**config.mk**
```make
export PLATFORM = ihp-sg13g2
export DESIGN_NAME = spi_flash_read
export DESIGN_NICKNAME = d
export VERILOG_FILES = /design/src/rtl/spi_flash_read.sv
export SDC_FILE = /design/constraint.sdc
export NUM_CORES = 1
export LEC_CHECK = 0
export CAP_MARGIN = 20
export CELL_PAD_IN_SITES_DETAIL_PLACEMENT = 1
export CELL_PAD_IN_SITES_GLOBAL_PLACEMENT = 1
export CORE_AREA = 18 18 162 165
export DETAILED_ROUTE_END_ITERATION = 6
export DIE_AREA = 0 0 180 183
export DONT_BUFFER_PORTS = 1
export PLACE_DENSITY_LB_ADDON = 0.1
export SLEW_MARGIN = 40
export SYNTH_ARGS = -nofsm -noshare
export SYNTH_HDL_FRONTEND = slang
export SYNTH_SLANG_ARGS = --single-unit
```
**constraint.sdc**
```tcl
create_clock -name sclk -period 1.6 [get_ports sclk]
set_input_delay 0 -clock sclk [delete_from_list [all_inputs] [get_ports sclk]]
set_output_delay 0 -clock sclk [all_outputs]
set_load 0.01 [all_outputs]
```
**src/rtl/spi_flash_read.sv**
```systemverilog
// SPI mode-0 READ (0x03 + 24-bit address) of len bytes, streamed out one byte per po_flag pulse.
// po_flag is registered one cycle after tx_ready is seen in WAIT; SCK is parked low while the consumer stalls.
module spi_flash_read #(
  parameter int SCK_DIV = 4,
  parameter int CS_HOLD = 4
) (
  input  logic        sclk,
  input  logic        rst_n,
  input  logic        start,
  input  logic [23:0] addr,
  input  logic [15:0] len,
  output logic        busy,
  output logic        done,
  output logic [7:0]  po_data,
  output logic        po_flag,
  input  logic        tx_ready,
  output logic        cs_n,
  output logic        sck,
  output logic        mosi,
  input  logic        miso
);

  typedef enum logic [2:0] {S_IDLE, S_SETUP, S_CMD, S_RD, S_WAIT, S_HOLD, S_DONE} state_t;

  localparam logic [7:0]  CMD_READ  = 8'h03;
  localparam logic [15:0] DIV_LAST  = 16'(SCK_DIV - 1);
  localparam logic [15:0] HOLD_LAST = 16'(CS_HOLD - 1);

  state_t      state_q;
  logic [15:0] div_q;
  logic [15:0] rem_q;
  logic [4:0]  bit_q;
  logic [30:0] sh_q;
  logic [7:0]  rx_q;
  logic [7:0]  pod_q;
  logic        busy_q, done_q, flag_q, cs_n_q, sck_q, mosi_q;
  logic        half_end;

  assign half_end = (div_q == DIV_LAST);

  assign busy    = busy_q;
  assign done    = done_q;
  assign po_data = pod_q;
  assign po_flag = flag_q;
  assign cs_n    = cs_n_q;
  assign sck     = sck_q;
  assign mosi    = mosi_q;

  always_ff @(posedge sclk or negedge rst_n) begin
    if (!rst_n) begin
      state_q <= S_IDLE;
      div_q   <= '0;
      rem_q   <= '0;
      bit_q   <= '0;
      sh_q    <= '0;
      rx_q    <= '0;
      pod_q   <= '0;
      busy_q  <= 1'b0;
      done_q  <= 1'b0;
      flag_q  <= 1'b0;
      cs_n_q  <= 1'b1;
      sck_q   <= 1'b0;
      mosi_q  <= 1'b0;
    end else begin
      flag_q <= 1'b0;
      done_q <= 1'b0;
      case (state_q)
        S_IDLE: begin
          if (start) begin
            busy_q <= 1'b1;
            rem_q  <= len;
            sh_q   <= {CMD_READ[6:0], addr};
            div_q  <= '0;
            bit_q  <= '0;
            if (len == 16'd0) begin
              done_q  <= 1'b1;
              state_q <= S_DONE;
            end else begin
              cs_n_q  <= 1'b0;
              mosi_q  <= CMD_READ[7];
              state_q <= S_SETUP;
            end
          end
        end
        S_SETUP: begin
          if (half_end) begin
            div_q   <= '0;
            state_q <= S_CMD;
          end else begin
            div_q <= div_q + 16'd1;
          end
        end
        S_CMD: begin
          if (half_end) begin
            div_q <= '0;
            if (!sck_q) begin
              sck_q <= 1'b1;
            end else begin
              // mosi only changes on the falling edge so the flash sees stable data on the rise
              sck_q <= 1'b0;
              if (bit_q == 5'd31) begin
                mosi_q  <= 1'b0;
                bit_q   <= '0;
                state_q <= S_RD;
              end else begin
                bit_q  <= bit_q + 5'd1;
                mosi_q <= sh_q[30];
                sh_q   <= {sh_q[29:0], 1'b0};
              end
            end
          end else begin
            div_q <= div_q + 16'd1;
          end
        end
        S_RD: begin
          if (half_end) begin
            div_q <= '0;
            if (!sck_q) begin
              sck_q <= 1'b1;
              rx_q  <= {rx_q[6:0], miso};
            end else begin
              sck_q <= 1'b0;
              if (bit_q == 5'd7) begin
                bit_q   <= '0;
                state_q <= S_WAIT;
              end else begin
                bit_q <= bit_q + 5'd1;
              end
            end
          end else begin
            div_q <= div_q + 16'd1;
          end
        end
        S_WAIT: begin
          if (tx_ready) begin
            pod_q  <= rx_q;
            flag_q <= 1'b1;
            rem_q  <= rem_q - 16'd1;
            if (rem_q == 16'd1) begin
              cs_n_q  <= 1'b1;
              div_q   <= '0;
              state_q <= S_HOLD;
            end else begin
              // the WAIT cycle already counts toward the next low phase
              div_q   <= 16'd1;
              state_q <= S_RD;
            end
          end
        end
        S_HOLD: begin
          if (div_q == HOLD_LAST) begin
            div_q   <= '0;
            done_q  <= 1'b1;
            state_q <= S_DONE;
          end else begin
            div_q <= div_q + 16'd1;
          end
        end
        S_DONE: begin
          busy_q  <= 1'b0;
          state_q <= S_IDLE;
        end
        default: state_q <= S_IDLE;
      endcase
    end
  end

endmodule

```
**ihp-sg13g2_excerpts/config.mk**
```make
# Excerpt of ihp-sg13g2/config.mk
# The design's config.mk overrides what is set with ?=.
export DONT_USE_CELLS += \
sg13g2_lgcp_1 \
sg13g2_sighold \
sg13g2_slgcp_1 \
sg13g2_dfrbp_2
export CORE_MARGIN ?= 17.5
export PLACE_DENSITY ?= 0.65
export MIN_ROUTING_LAYER    ?= Metal2
export MAX_ROUTING_LAYER    ?= Metal5
```
**ihp-sg13g2_excerpts/tech.lef**
```lef
# Excerpt of ihp-sg13g2/lef/sg13g2_tech.lef
LAYER Metal1
  TYPE ROUTING ;
  DIRECTION HORIZONTAL ;
  PITCH 0.42 ;
  WIDTH 0.16 ;
END Metal1
LAYER Metal2
  TYPE ROUTING ;
  DIRECTION VERTICAL ;
  PITCH 0.48 ;
  WIDTH 0.20 ;
END Metal2
LAYER Metal3
  TYPE ROUTING ;
  DIRECTION HORIZONTAL ;
  PITCH 0.42 ;
  WIDTH 0.20 ;
END Metal3
LAYER Metal4
  TYPE ROUTING ;
  DIRECTION VERTICAL ;
  PITCH 0.48 ;
  WIDTH 0.20 ;
END Metal4
LAYER Metal5
  TYPE ROUTING ;
  DIRECTION HORIZONTAL ;
  PITCH 0.42 ;
  WIDTH 0.20 ;
END Metal5
# Excerpt of ihp-sg13g2/lef/sg13g2_stdcell.lef
SITE CoreSite
  CLASS CORE ;
  SIZE 0.48 BY 3.78 ;
END CoreSite
```
**ihp-sg13g2_excerpts/setRC.tcl**
```tcl
# Excerpt of ihp-sg13g2/setRC.tcl
# kohm/um and pF/um, for estimates until the routed wires are extracted.
set_layer_rc -layer Metal2 -resistance 2.53519E-03 -capacitance 1.69121E-04
set_layer_rc -layer Metal3 -resistance 1.54329E-03 -capacitance 1.82832E-04
set_layer_rc -layer Metal4 -resistance 6.31424E-04 -capacitance 1.66454E-04
set_layer_rc -layer Metal5 -resistance 6.84051E-04 -capacitance 8.57431E-05
set_wire_rc -signal -resistance 2.07259E-03 -capacitance 1.73072E-04
set_wire_rc -clock -resistance 2.48603E-03 -capacitance 1.44812E-04
```
**ihp-sg13g2_excerpts/cells.lib**
```liberty
/* Parts of the Liberty data used for synthesis and timing (excerpt, values as in the source). It
   holds, for a selection of cell families, the type with the most instances after synthesis of the
   first run. It also covers part of the worst setup path after synthesis of the first run. Delay
   tables are given for some arcs of that path. The other tables are samples, cut to their first
   index points. Everything else is left out. */
/* ihp-sg13g2/lib/sg13g2_stdcell_typ_1p20V_25C.lib */
library (sg13g2_stdcell_typ_1p20V_25C) {
  delay_model : table_lookup;
  capacitive_load_unit (1,pf);
  leakage_power_unit : "1pW";
  time_unit : "1ns";
  voltage_unit : "1V";
  nom_temperature : 25;
  nom_voltage : 1.2;
  operating_conditions (sg13g2_stdcell_typ_1p20V_25C) {
    process : 1;
    temperature : 25;
    voltage : 1.2;
  }
  power_lut_template (POWER_7x7ds1) {
    variable_1 : input_transition_time;
    variable_2 : total_output_net_capacitance;
  }
  lu_table_template (TIMING_DELAY_7x7ds1) {
    variable_1 : input_net_transition;
    variable_2 : total_output_net_capacitance;
  }
  power_lut_template (passive_POWER_7x1ds1) {
    variable_1 : input_transition_time;
  }
  cell (sg13g2_and4_1) {
    area : 14.5152;
    pin (X) {
      direction : "output";
      function : "(A*B*C*D)";
      timing () {
        related_pin : "D";
        timing_sense : positive_unate;
        timing_type : combinational;
        cell_rise (TIMING_DELAY_7x7ds1) {
          index_1 ("0.0186, 0.0966, 0.174, 0.3294, 0.6408, 1.263, 2.5074");
          index_2 ("0.001, 0.0234, 0.039, 0.0648, 0.108, 0.18, 0.3");
          values ( \
            "0.139669, 0.222515, 0.268042, 0.340424, 0.460277, 0.659686, 0.992166", \
            "0.167619, 0.250848, 0.296248, 0.368772, 0.488779, 0.688332, 1.02136", \
            "0.188147, 0.272422, 0.317811, 0.390374, 0.51056, 0.710065, 1.04319", \
            "0.219707, 0.306693, 0.352879, 0.425586, 0.545731, 0.74549, 1.07782", \
            "0.266848, 0.358678, 0.406037, 0.478739, 0.599117, 0.799065, 1.13135", \
            "0.328531, 0.433812, 0.482444, 0.556144, 0.67682, 0.876498, 1.209", \
            "0.406744, 0.535035, 0.590055, 0.667628, 0.790693, 0.991839, 1.32368" \
          );
        }
      }
    }
    pin (A) {
      direction : "input";
      capacitance : 0.00236977;
    }
    pin (B) {
      direction : "input";
      capacitance : 0.00249579;
    }
    pin (C) {
      direction : "input";
      capacitance : 0.00249119;
    }
    pin (D) {
      direction : "input";
      capacitance : 0.00249915;
    }
  }
  cell (sg13g2_dfrbpq_1) {
    area : 48.9888;
    cell_leakage_power : 510.516;
    pin (Q) {
      direction : "output";
      function : "IQ";
    }
    pin (CLK) {
      direction : "input";
      capacitance : 0.00276968;
      internal_power () {
        rise_power (passive_POWER_7x1ds1) {
          index_1 ("0.0186, 0.0966");
          values ( \
            "0.0110468, 0.0106605" \
          );
        }
      }
    }
    pin (D) {
      direction : "input";
      capacitance : 0.00141962;
    }
    pin (RESET_B) {
      direction : "input";
      capacitance : 0.00508666;
    }
    ff (IQ,IQN) {
      clear : "RESET_B'";
      clocked_on : "CLK";
      next_state : "D";
    }
  }
  cell (sg13g2_mux2_1) {
    area : 18.144;
    cell_leakage_power : 246.339;
    pin (X) {
      direction : "output";
      function : "(!S*A0)+(S*A1)";
      internal_power () {
        related_pin : "S";
        rise_power (POWER_7x7ds1) {
          index_1 ("0.0186, 0.0966");
          index_2 ("0.001, 0.0234");
          values ( \
            "0.00907677, 0.00945737", \
            "0.00898543, 0.00934673" \
          );
        }
      }
    }
    pin (A0) {
      direction : "input";
      capacitance : 0.00278055;
    }
    pin (A1) {
      direction : "input";
      capacitance : 0.00288461;
    }
    pin (S) {
      direction : "input";
      capacitance : 0.00505031;
    }
  }
  cell (sg13g2_nor2_1) {
    area : 7.2576;
    cell_leakage_power : 82.9235;
    pin (Y) {
      direction : "output";
      function : "!(A+B)";
    }
    pin (A) {
      direction : "input";
      capacitance : 0.00304068;
    }
    pin (B) {
      direction : "input";
      capacitance : 0.00291906;
    }
  }
  cell (sg13g2_o21ai_1) {
    area : 9.072;
    cell_leakage_power : 126.64;
    pin (Y) {
      direction : "output";
      function : "!((A1+A2)*B1)";
    }
    pin (A1) {
      direction : "input";
      capacitance : 0.00337155;
    }
    pin (A2) {
      direction : "input";
      capacitance : 0.0033406;
    }
    pin (B1) {
      direction : "input";
      capacitance : 0.00320963;
    }
  }
  cell (sg13g2_or3_1) {
    area : 12.7008;
    pin (X) {
      direction : "output";
      function : "(A+B+C)";
      timing () {
        related_pin : "B";
        timing_sense : positive_unate;
        timing_type : combinational;
        cell_fall (TIMING_DELAY_7x7ds1) {
          index_1 ("0.0186, 0.0966, 0.174, 0.3294, 0.6408, 1.263, 2.5074");
          index_2 ("0.001, 0.0234, 0.039, 0.0648, 0.108, 0.18, 0.3");
          values ( \
            "0.128107, 0.203094, 0.240933, 0.300179, 0.396809, 0.556906, 0.823261", \
            "0.156272, 0.231527, 0.269774, 0.328907, 0.425563, 0.585704, 0.852069", \
            "0.177169, 0.254006, 0.292505, 0.351961, 0.448708, 0.608977, 0.87564", \
            "0.209146, 0.28931, 0.328312, 0.388304, 0.485781, 0.645965, 0.91237", \
            "0.253286, 0.340232, 0.380473, 0.440705, 0.538595, 0.699444, 0.966367", \
            "0.31122, 0.411361, 0.453286, 0.516435, 0.613602, 0.774322, 1.04102", \
            "0.38955, 0.50993, 0.557556, 0.623937, 0.725409, 0.886033, 1.15326" \
          );
        }
      }
    }
    pin (A) {
      direction : "input";
      capacitance : 0.00259423;
    }
    pin (B) {
      direction : "input";
      capacitance : 0.00252763;
    }
    pin (C) {
      direction : "input";
      capacitance : 0.00240308;
    }
  }
}
```
# Cells and area after synthesis of the first run, for the excerpt's cell types
[synth_cells_by_type]
columns = ["cell_type", "n", "area_um2"]
rows = [
  ["dfrbpq_1", 93, 4556.0],
  ["mux2_1", 80, 1451.5],
  ["o21ai_1", 38, 344.7],
  ["nor2_1", 27, 196.0],
  ["and4_1", 5, 72.6],
  ["or3_1", 5, 63.5],
  ["other types (28)", 234, 2434.5],
  ["all cells", 482, 9118.7],
]

# Worst setup path after synthesis of the first run, arc by arc
# No wires, ideal clock.
[synth_path_start]
kind = "register to register"
launch_clock_arrival_ns = 0.0000
[synth_arcs]
columns = ["cell_type", "arc", "edges", "input_transition_ns", "fanout", "load_cap_pF", "cell_delay_ns", "t_out_ns"]
rows = [
  ["dfrbpq_1", "CLK -> Q", "rise -> rise", 0.0000, 1, 0.0173, 0.1948, 0.1948],
  ["buf_16", "A -> X", "rise -> rise", 0.0798, 9, 0.0322, 0.0918, 0.2866],
  ["or4_1", "A -> X", "rise -> rise", 0.0248, 1, 0.0039, 0.0798, 0.3665],
  ["buf_4", "A -> X", "rise -> rise", 0.0296, 5, 0.0150, 0.0882, 0.4547],
  ["and4_1", "D -> X", "rise -> rise", 0.0329, 1, 0.0087, 0.1733, 0.6280],
  ["buf_8", "A -> X", "rise -> rise", 0.0610, 5, 0.0156, 0.0822, 0.7102],
  ["nand4_1", "C -> Y", "rise -> fall", 0.0234, 4, 0.0140, 0.1840, 0.8941],
  ["or3_1", "B -> X", "fall -> fall", 0.1882, 1, 0.0060, 0.1973, 1.0914],
  ["a21oi_2", "A2 -> Y", "fall -> rise", 0.0455, 1, 0.0014, 0.0617, 1.1531],
]
[synth_path_end]
arrival_ns = 1.1531
required_ns = 1.4779
slack_ns = 0.3248

==> flow_summary.json, run 1 <==
{
  "status": "finished with violations",
  "violations": "fanout limit",
  "irDropWorstVdd_uv": 11400,
  "final_antenna_net_count": 0,
  "syn_nets": 527,
  "arrival_ns": 1.64,
  "layout_min_cycle_time_ns": 1.47,
  "worstSkewPairLatency_ns": 0.29,
  "sequentialPowerShare": 0.567,
  "overflow": 0,
  "die-area_um2": 32900,
  "setup-tns-final_ns": 0,
  "maxSlewHeadroom": 0.728,
  "final_common_cell": "dfrbpq_1",
  "core_region_area_um2": 20600,
  "rsz0062_at_grt": "false",
  "groute.usage.overall": 0.0709,
  "final_cell_mix": "93 x dfrbpq_1, 80 x mux2_1, 44 x dlygate4sd3_1",
  "power_density_nw_per_um2": 676,
  "p_comb_frac": 0.122,
  "antenna_found_initial": 0,
  "p_int_mw": 5.81,
  "path_clk_slew_ns": 0.03,
  "die_w_um": 180,
  "seqCellArea_um2": 4560,
  "final_util": 0.510,
  "area_growth_syn_to_layout_pct": 15.3,
  "drc_errors": 0,
  "multi_input_area_um2": 3980,
  "routed_wl_um": 17100,
  "skew_ns": 0.00820,
  "min_path_type": "in -> reg",
  "place_area_um2": 8960,
  "n_fill_cell": 1266,
  "start_util": 0.442,
  "io-pin-count": 59,
  "finalHoldViolations": 0,
  "avgSynthCellArea_um2": 18.9,
  "sw_frac_of_total": 0.183,
  "critPathLaunchType": "register",
  "timing.rr.start": "div_q[4]",
  "synth.ff_latch_count": 93,
  "drive_gt1_frac": 0.0723,
  "die_y_um": 183,
  "drv_fanout": 3,
  "drt-pass1-iter-count": 4,
  "layout.cells.non_filler": 553,
  "grt_first_pass_wirelength_um": 27300,
  "netlist_area_um2": 9120,
  "drt_iter0_drc": 186,
  "first_global_vias": 4089,
  "yosysWarnings": 1,
  "syn_inst": 482,
  "dp_hpwl_um": 11900,
  "place.gp.congestion": 0.489,
  "crit_type": "reg -> reg",
  "vias": 3695,
  "viasPerCell": 6.68,
  "fin_area_um2": 10500,
  "hold_path_startpoint": "len[4]",
  "drv_slew": 0,
  "cts_made_buffers": 17,
  "path_max_fanout": 8,
  "crit_path_start": "div_q[4]",
  "post-route-period-util": 0.921,
  "finalPower_mw": 7.11,
  "ys.flop_type": "dfrbpq_1",
  "cts_buffer_depth": 2,
  "antenna_cells": 0,
  "cp.required_ns": 1.77,
  "worstMarginPinSlew_ns": 0.681,
  "setup_viol": 0,
  "switchingPower_mw": 1.30,
  "netlist-cell-type-count": 34,
  "cts_root_buf": "buf_8",
  "leakage_nw": 664,
  "tritoncts": "done",
  "final_nets": 597,
  "pwr-share-clk": 0.311,
  "fmax_ghz": 0.679,
  "rows": 38,
  "max_cap_viol_count": 0,
  "nWellTaps": 0,
  "endpoint_kind": "register",
  "dp_cells": 487,
  "wl_per_cell_um": 30.9,
  "port_buffers": 0,
  "yosysSeqAreaShare": 0.500,
  "cts-htree-levels": 4,
  "grt_max_degree": 94,
  "cts_sinks": 93
}
-- critical path, cell delays in order (launching register included) --
cell and delay [ns]:
dfrbpq_1 0.23, nor4_2 0.15, nand4_1 0.19, buf_2 0.17, nor2_2 0.10, a21oi_2 0.17, buf_2 0.18, mux2_1 0.16
-- synth_stat cells (5+ instances only) --
library cell | number | area share
a21o_1 | 9 | 0.013
a21oi_1 | 20 | 0.020
a22oi_1 | 12 | 0.014
and2_1 | 11 | 0.011
and4_1 | 5 | 0.0080
buf_1 | 14 | 0.011
buf_2 | 11 | 0.011
buf_4 | 8 | 0.013
buf_8 | 6 | 0.016
dfrbpq_1 | 93 | 0.50
inv_1 | 17 | 0.010
mux2_1 | 80 | 0.16
nand2_1 | 21 | 0.017
nand2b_1 | 7 | 0.0070
nand3_1 | 21 | 0.021
nand4_1 | 12 | 0.014
nor2_1 | 27 | 0.021
nor2_2 | 5 | 0.0060
nor3_1 | 10 | 0.0099
nor4_1 | 11 | 0.013
o21ai_1 | 38 | 0.038
or2_1 | 7 | 0.0070
or3_1 | 5 | 0.0070
or4_1 | 5 | 0.0080
xor2_1 | 6 | 0.0096
-- final cells by class --
cell class,instances,area share
flip-flops and latches,93,0.433
multi-input cells,332,0.378
repair buffers,91,0.107
clock buffers,17,0.0713
inverters,17,0.00880
clock inverters,3,0.00155
-- state kept, by name (all words and copies together) (netlist names), 3 cells and up --
name,cells
sh_q,31
state_q,3
rem_q,16
rx_q,8
po_data,8
div_q,16
bit_q,5
-- per-stage QoR --
stage | setup slack [ns] | hold slack, ns
after CTS | 0.0614 | -0.143
after detailed placement | 0.0616 | 0.119
after global placement | 0.0217 | 0.113
final | 0.127 | 0.0752
after global routing | 0.00435 | 0.0709
after floorplan | 0.325 | 0.0970
-- power by group through the flow --
stage          Combinational [mW]  Clock (mW)  Sequential, mW
6_report                    0.869        2.21            4.03
2_1_floorplan               0.727           0            3.97
5_1_grt                     0.962        2.34            4.08
4_1_cts                     0.834        2.26            4.04
3_5_place_dp                0.760           0            4.06
3_3_place_gp                0.728           0            4.06
-- final timing paths --
path                            end  slack, ns  depth (start not counted)
setup / recovery            sh_q[6]       0.13                          7
max in group asynchronous  sh_q[30]       0.58                          2
setup reg to reg            sh_q[6]       0.13                          7
hold / removal                 done       0.08                          4
min in group asynchronous   sh_q[0]       0.81                          1
hold reg to reg            sh_q[26]       0.32                          1
-- layer usage --
| metal | wire length (um) | global-route usage | part of all wire |
|---|---|---|---|
| Metal4 | 114 | 0 | 0.0067 |
| Metal3 | 7560 | 0.111 | 0.44 |
| Metal5 | 0 | 0 | 0 |
| Metal2 | 9390 | 0.181 | 0.55 |
-- what timing repair did --
action / CTS / global route
hold endpoints to repair: 138 / 73
gates resized for setup: 0 / 1
setup buffers: 0 / 1
endpoints found under the setup margin: 0 / 1
hold buffers: 43 / 2
-- cells by family after synthesis --
| family | after synthesis | share of synthesized area |
|---|---|---|
| XOR/XNOR | 9 | 0.0143 |
| flip-flops | 93 | 0.500 |
| buffers and inverters | 57 | 0.0655 |
| multiplexers | 80 | 0.159 |
| AO/OA/AOI/OAI | 82 | 0.0893 |
| AND/OR/NAND/NOR | 161 | 0.172 |
Power figures use the tool's default switching activity.
==> run 2, diff against run 1 <==
--- a/config.mk
+++ b/config.mk
@@ -8,9 +8,9 @@
 export CAP_MARGIN = 20
 export CELL_PAD_IN_SITES_DETAIL_PLACEMENT = 1
 export CELL_PAD_IN_SITES_GLOBAL_PLACEMENT = 1
-export CORE_AREA = 18 18 162 165
+export CORE_AREA = 18 18 184 146
 export DETAILED_ROUTE_END_ITERATION = 6
-export DIE_AREA = 0 0 180 183
+export DIE_AREA = 0 0 202 164
 export DONT_BUFFER_PORTS = 1
 export PLACE_DENSITY_LB_ADDON = 0.1
 export SLEW_MARGIN = 40
==> flow_summary.json, run 2 (same netlist as run 1, synthesis figures left out) <==
{
  "rsz0062_at_grt": "false",
  "port_buffers": 0,
  "drt_iter0_drc": 143,
  "max_cap_viol_count": 0,
  "endpoint_kind": "register",
  "crit_path_start": "state_q[2]",
  "grt.metal2_usage": 0.174,
  "maxSlewHeadroom": 0.862,
  "viasPerCell": 6.73,
  "layout_min_cycle_time_ns": 1.50,
  "final_util": 0.506,
  "setup_viol": 0,
  "cts_buffer_depth": 2,
  "start_util": 0.441,
  "critPathLaunchType": "register",
  "path_max_fanout": 8,
  "place.gp.congestion": 0.473,
  "leakage_nw": 669,
  "cp.required_ns": 1.78,
  "fmax_ghz": 0.665,
  "top_register": "sh_q",
  "worstSkewPairLatency_ns": 0.30,
  "skew_ns": 0.00525,
  "rows": 33,
  "nWellTaps": 0,
  "drt-pass1-iter-count": 4,
  "grt_most_used_layer": "Metal2",
  "grt_max_degree": 94,
  "drv_slew": 0,
  "holdPathStages": 4,
  "die-area_um2": 33100,
  "io-pin-count": 59,
  "slowest_delay_ns": 0.25,
  "drive_gt1_frac": 0.0716,
  "arrival_ns": 1.68,
  "violations": "fanout limit",
  "crit_slowest_cell": "dfrbpq_1",
  "power_density_nw_per_um2": 678,
  "final_common_cell": "dfrbpq_1",
  "vias": 3670,
  "drv_fanout": 2,
  "fin_area_um2": 10400,
  "place_area_um2": 8890,
  "area_growth_syn_to_layout_pct": 14.6,
  "wl_per_cell_um": 31.5,
  "first_global_vias": 4233,
  "hold_path_startpoint": "len[4]",
  "largest_reg_flops": 31,
  "cts_root_buf": "buf_8",
  "reg2reg_to": "mosi",
  "cts_sinks": 93,
  "crit_type": "reg -> reg",
  "path_clk_slew_ns": 0.03,
  "finalHoldViolations": 0,
  "tritoncts": "done",
  "largestRegisters": "sh_q (31), div_q (16), rem_q (16)",
  "final_cell_mix": "93 x dfrbpq_1, 80 x mux2_1, 44 x dlygate4sd3_1",
  "grt_util_metal4": 0,
  "irDropWorstVdd_uv": 8400,
  "ff2ff_path_depth": 7,
  "dp_hpwl_um": 12000,
  "hold-path-endpoint": "done",
  "die_y_um": 164,
  "status": "finished with violations",
  "core_region_area_um2": 20700,
  "min_path_type": "in -> reg",
  "antenna_cells": 0,
  "drc_errors": 0,
  "use_metal3": 0.122,
  "cts_made_buffers": 17,
  "overflow": 0,
  "antenna_found_initial": 0,
  "path_cells": "buf_1 -> nor4_2 -> nand4_1 -> or4_1 -> buf_4 -> a22oi_1 -> mux2_1",
  "post-route-period-util": 0.940,
  "cts-htree-levels": 4,
  "final_antenna_net_count": 0,
  "timing.rr.start": "state_q[2]",
  "die_w_um": 202,
  "worstMarginPinSlew_ns": 0.346,
  "groute.usage.overall": 0.0724,
  "grt_first_pass_wirelength_um": 27900,
  "routed_wl_um": 17200,
  "final_nets": 589,
  "r2r_slack_ns": 0.1
}
-- run 2: worst max-delay path by stage --
stage | cells after the start | to
final | 7 | mosi
after global routing | 7 | mosi
after CTS | 6 | mosi
after detailed placement | 6 | mosi
after global placement | 6 | mosi
after floorplan | 8 | div_q[13]
-- run 2: layout make-up --
| cell class | count | area, um2 |
|---|---|---|
| clock buffers | 17 | 749 |
| clock inverters | 3 | 16.3 |
| fillers | 1285 | 10200 |
| inverters | 17 | 92.5 |
| multi-input cells | 332 | 3980 |
| flip-flops and latches | 93 | 4560 |
| repair buffers | 83 | 1060 |
-- run 2: through the flow --
step	hold slack [ns]	power [mW]	instances	worst slack (ns)	setup TNS, ns
6_report	0.0818	7.09	545	0.0964	0
3_5_place_dp	0.114	4.80	478	0.0162	0
5_1_grt	0.0881	7.37	545	0.00355	0
4_1_cts	-0.183	7.11	541	0.0109	0
3_3_place_gp	0.117	4.77	478	-0.0103	-0.0103
2_1_floorplan	0.0970	4.69	482	0.325	0
-- run 2: power breakdown --
part | internal [mW] | switching [mW]
clock | 1.50 | 0.706
combinational | 0.510 | 0.335
sequential | 3.79 | 0.245
total | 5.80 | 1.29
-- run 2: worst max-delay path, delay by kind of cell, from the launching register on --
| kind | cells | cell delay, ns |
|---|---|---|
| buffers and inverters | 2 | 0.31 |
| AO/OA/AOI/OAI | 1 | 0.10 |
| multiplexers | 1 | 0.18 |
| AND/OR/NAND/NOR | 3 | 0.56 |
| flip-flops | 1 | 0.25 |
-- run 2: routing by layer --
layer   wire [um]  vias to the layer above
Metal1          -                     1910
Metal2       9040                     1737
Metal3       8030                       23
Metal4         71                        0
Metal5          0                        -
-- run 2: what timing repair did --
item	CTS	global route
hold buffers	43	2
hold endpoints to repair	138	93
setup endpoints to repair	0	3
gates resized for setup	0	1
setup buffers	0	2
==> run 3, diff against run 2 <==
--- a/config.mk
+++ b/config.mk
@@ -13,6 +13,7 @@
 export DIE_AREA = 0 0 202 164
 export DONT_BUFFER_PORTS = 1
 export PLACE_DENSITY_LB_ADDON = 0.1
+export SETUP_SLACK_MARGIN = 0.5
 export SLEW_MARGIN = 40
 export SYNTH_ARGS = -nofsm -noshare
 export SYNTH_HDL_FRONTEND = slang
==> flow_summary.json, run 3 (same netlist as run 1, synthesis figures left out) <==
{
  "grt_first_pass_wirelength_um": 31000,
  "reg2reg_to": "sh_q[1]",
  "grt_max_degree": 94,
  "cts_made_buffers": 17,
  "rsz0062_at_grt": "true",
  "dp_cells": 479,
  "cpMostUsedCell": "buf_8",
  "holdBufCountCts": 43,
  "cp.required_ns": 1.77,
  "ff2ff_path_depth": 9,
  "switchingPower_mw": 1.41,
  "worstSkewPairLatency_ns": 0.30,
  "cts_root_buf": "buf_8",
  "crit_path_start": "div_q[10]",
  "p_comb_frac": 0.149,
  "path_max_fanout": 6,
  "drc_errors": 0,
  "worstMarginPinSlew_ns": 0.274,
  "violations": "hold timing, fanout limit",
  "arrival_ns": 1.48,
  "maxSlewHeadroom": 0.891,
  "leakage_nw": 595,
  "endpoint_kind": "register",
  "vias": 4135,
  "antenna_cells": 0,
  "fmax_ghz": 0.759,
  "routed_wl_um": 20000,
  "finalHoldViolations": 93,
  "drv_fanout": 1,
  "dp_hpwl_um": 12100,
  "skew_ns": 0.00572,
  "path_clk_slew_ns": 0.03,
  "tritoncts": "done",
  "sequentialPowerShare": 0.538,
  "status": "finished with violations",
  "wl_metal3_um": 8730,
  "final_antenna_net_count": 0,
  "layout_min_cycle_time_ns": 1.32,
  "final_cell_mix": "79 x mux2_1, 77 x dfrbpq_1, 76 x buf_1",
  "place.gp.congestion": 0.473,
  "finalPower_mw": 7.48,
  "cts_sinks": 93,
  "io-pin-count": 59,
  "die_y_um": 164,
  "max_cap_viol_count": 0,
  "area_growth_syn_to_layout_pct": 29.7,
  "crit_type": "reg -> reg",
  "die-area_um2": 33100,
  "rows": 33,
  "top_register": "sh_q",
  "wl_metal2_um": 10800,
  "groute.usage.overall": 0.0813,
  "core_region_area_um2": 20700,
  "whs_ns": -0.194,
  "pwr-share-clk": 0.313,
  "irDropWorstVdd_uv": 14600,
  "path_cells": "nor4_2 -> nand4_1 -> buf_2 -> buf_8 -> nor2_2 -> a21oi_2 -> buf_8 -> buf_8 -> mux2_1",
  "drt-pass1-iter-count": 4,
  "first_global_vias": 4543,
  "drive_gt1_frac": 0.214,
  "timing.rr.start": "div_q[10]",
  "setup-tns-final_ns": 0,
  "largest_reg_flops": 31,
  "sw_frac_of_total": 0.189,
  "crit_slowest_cell": "dfrbpq_2",
  "nWellTaps": 0,
  "slowest_delay_ns": 0.21,
  "viasPerCell": 6.45,
  "start_util": 0.441,
  "cts-htree-levels": 4,
  "final_common_cell": "mux2_1",
  "post-route-period-util": 0.824,
  "overflow": 0,
  "wl_metal4_um": 455,
  "final_nets": 673,
  "critPathLaunchType": "register",
  "setup_viol": 0,
  "drv_slew": 0,
  "drt_iter0_drc": 250,
  "wl_per_cell_um": 31.2,
  "layout.cells.non_filler": 641,
  "port_buffers": 0,
  "r2r_slack_ns": 0.28,
  "die_w_um": 202,
  "min_path_type": "in -> async",
  "power_density_nw_per_um2": 633,
  "largestRegisters": "sh_q (31), div_q (16), rem_q (16)",
  "p_int_mw": 6.07,
  "cts_buffer_depth": 2,
  "antenna_found_initial": 0
}
## run 3: changes by cell type in the layout (fill, tap and decap cells not counted), sizes merged
cell / previous run / this run
buf: 56 / 153
dlygate4sd3: 44 / 43
## run 3: stage by stage
step                      utilization  cell area (um2)  worst slack [ns]
after floorplan                     -             9200             0.377
after global placement          0.432             8930             0.168
after detailed placement        0.432             8930             0.128
after CTS                       0.554            11500             0.320
after global routing            0.573            11800             0.167
final                           0.573            11800             0.282
## run 3: worst max path at each step
stage,endpoint,slack (ns),cells past startpoint
finish,sh_q[1],0.28,9
global route,sh_q[1],0.17,9
CTS,sh_q[5],0.32,9
detailed placement,sh_q[27],0.13,8
global placement,sh_q[20],0.17,8
floorplan,rx_q[1],0.38,8
## run 3: repair_timing
item	in CTS	in global routing
gates resized for setup	84	46
setup buffers	63	24
gates cloned	0	0
endpoints found under the hold margin	139	93
endpoints found under the setup margin	91	90
pin swaps	39	42
## run 3: per-layer routing
metal | up-vias | share of wire | global-route usage
Metal5 | - | 0 | 0
Metal4 | 0 | 0.023 | 0.00167
Metal3 | 77 | 0.44 | 0.129
Metal2 | 1953 | 0.54 | 0.205
Metal1 | 2105 | - | -
## run 3: cell type report
cell class                      count  area (um2)
Clock buffer                       29         836
Multi-Input combinational cell    332        4120
Inverter                           17         103
Sequential cell                    93        4580
Fill cell                        1237        8830
Timing Repair Buffer              167        2170
Clock inverter                      3        16.3
## run 3: power groups by stage
stage / clock (mW) / sequential (mW) / combinational (mW)
after floorplan: 0 / 3.97 / 0.732
after global placement: 0 / 4.06 / 0.725
after detailed placement: 0 / 4.06 / 0.758
after CTS: 2.38 / 4.03 / 1.04
after global routing: 2.48 / 4.08 / 1.21
final: 2.34 / 4.03 / 1.11
## run 3: critical path: cells and delay by family (launching register included)
| kind | cells | cell delay (ns) |
|---|---|---|
| simple gates | 3 | 0.35 |
| flops | 1 | 0.21 |
| mux | 1 | 0.15 |
| buf+inv | 4 | 0.40 |
| compound gates | 1 | 0.08 |
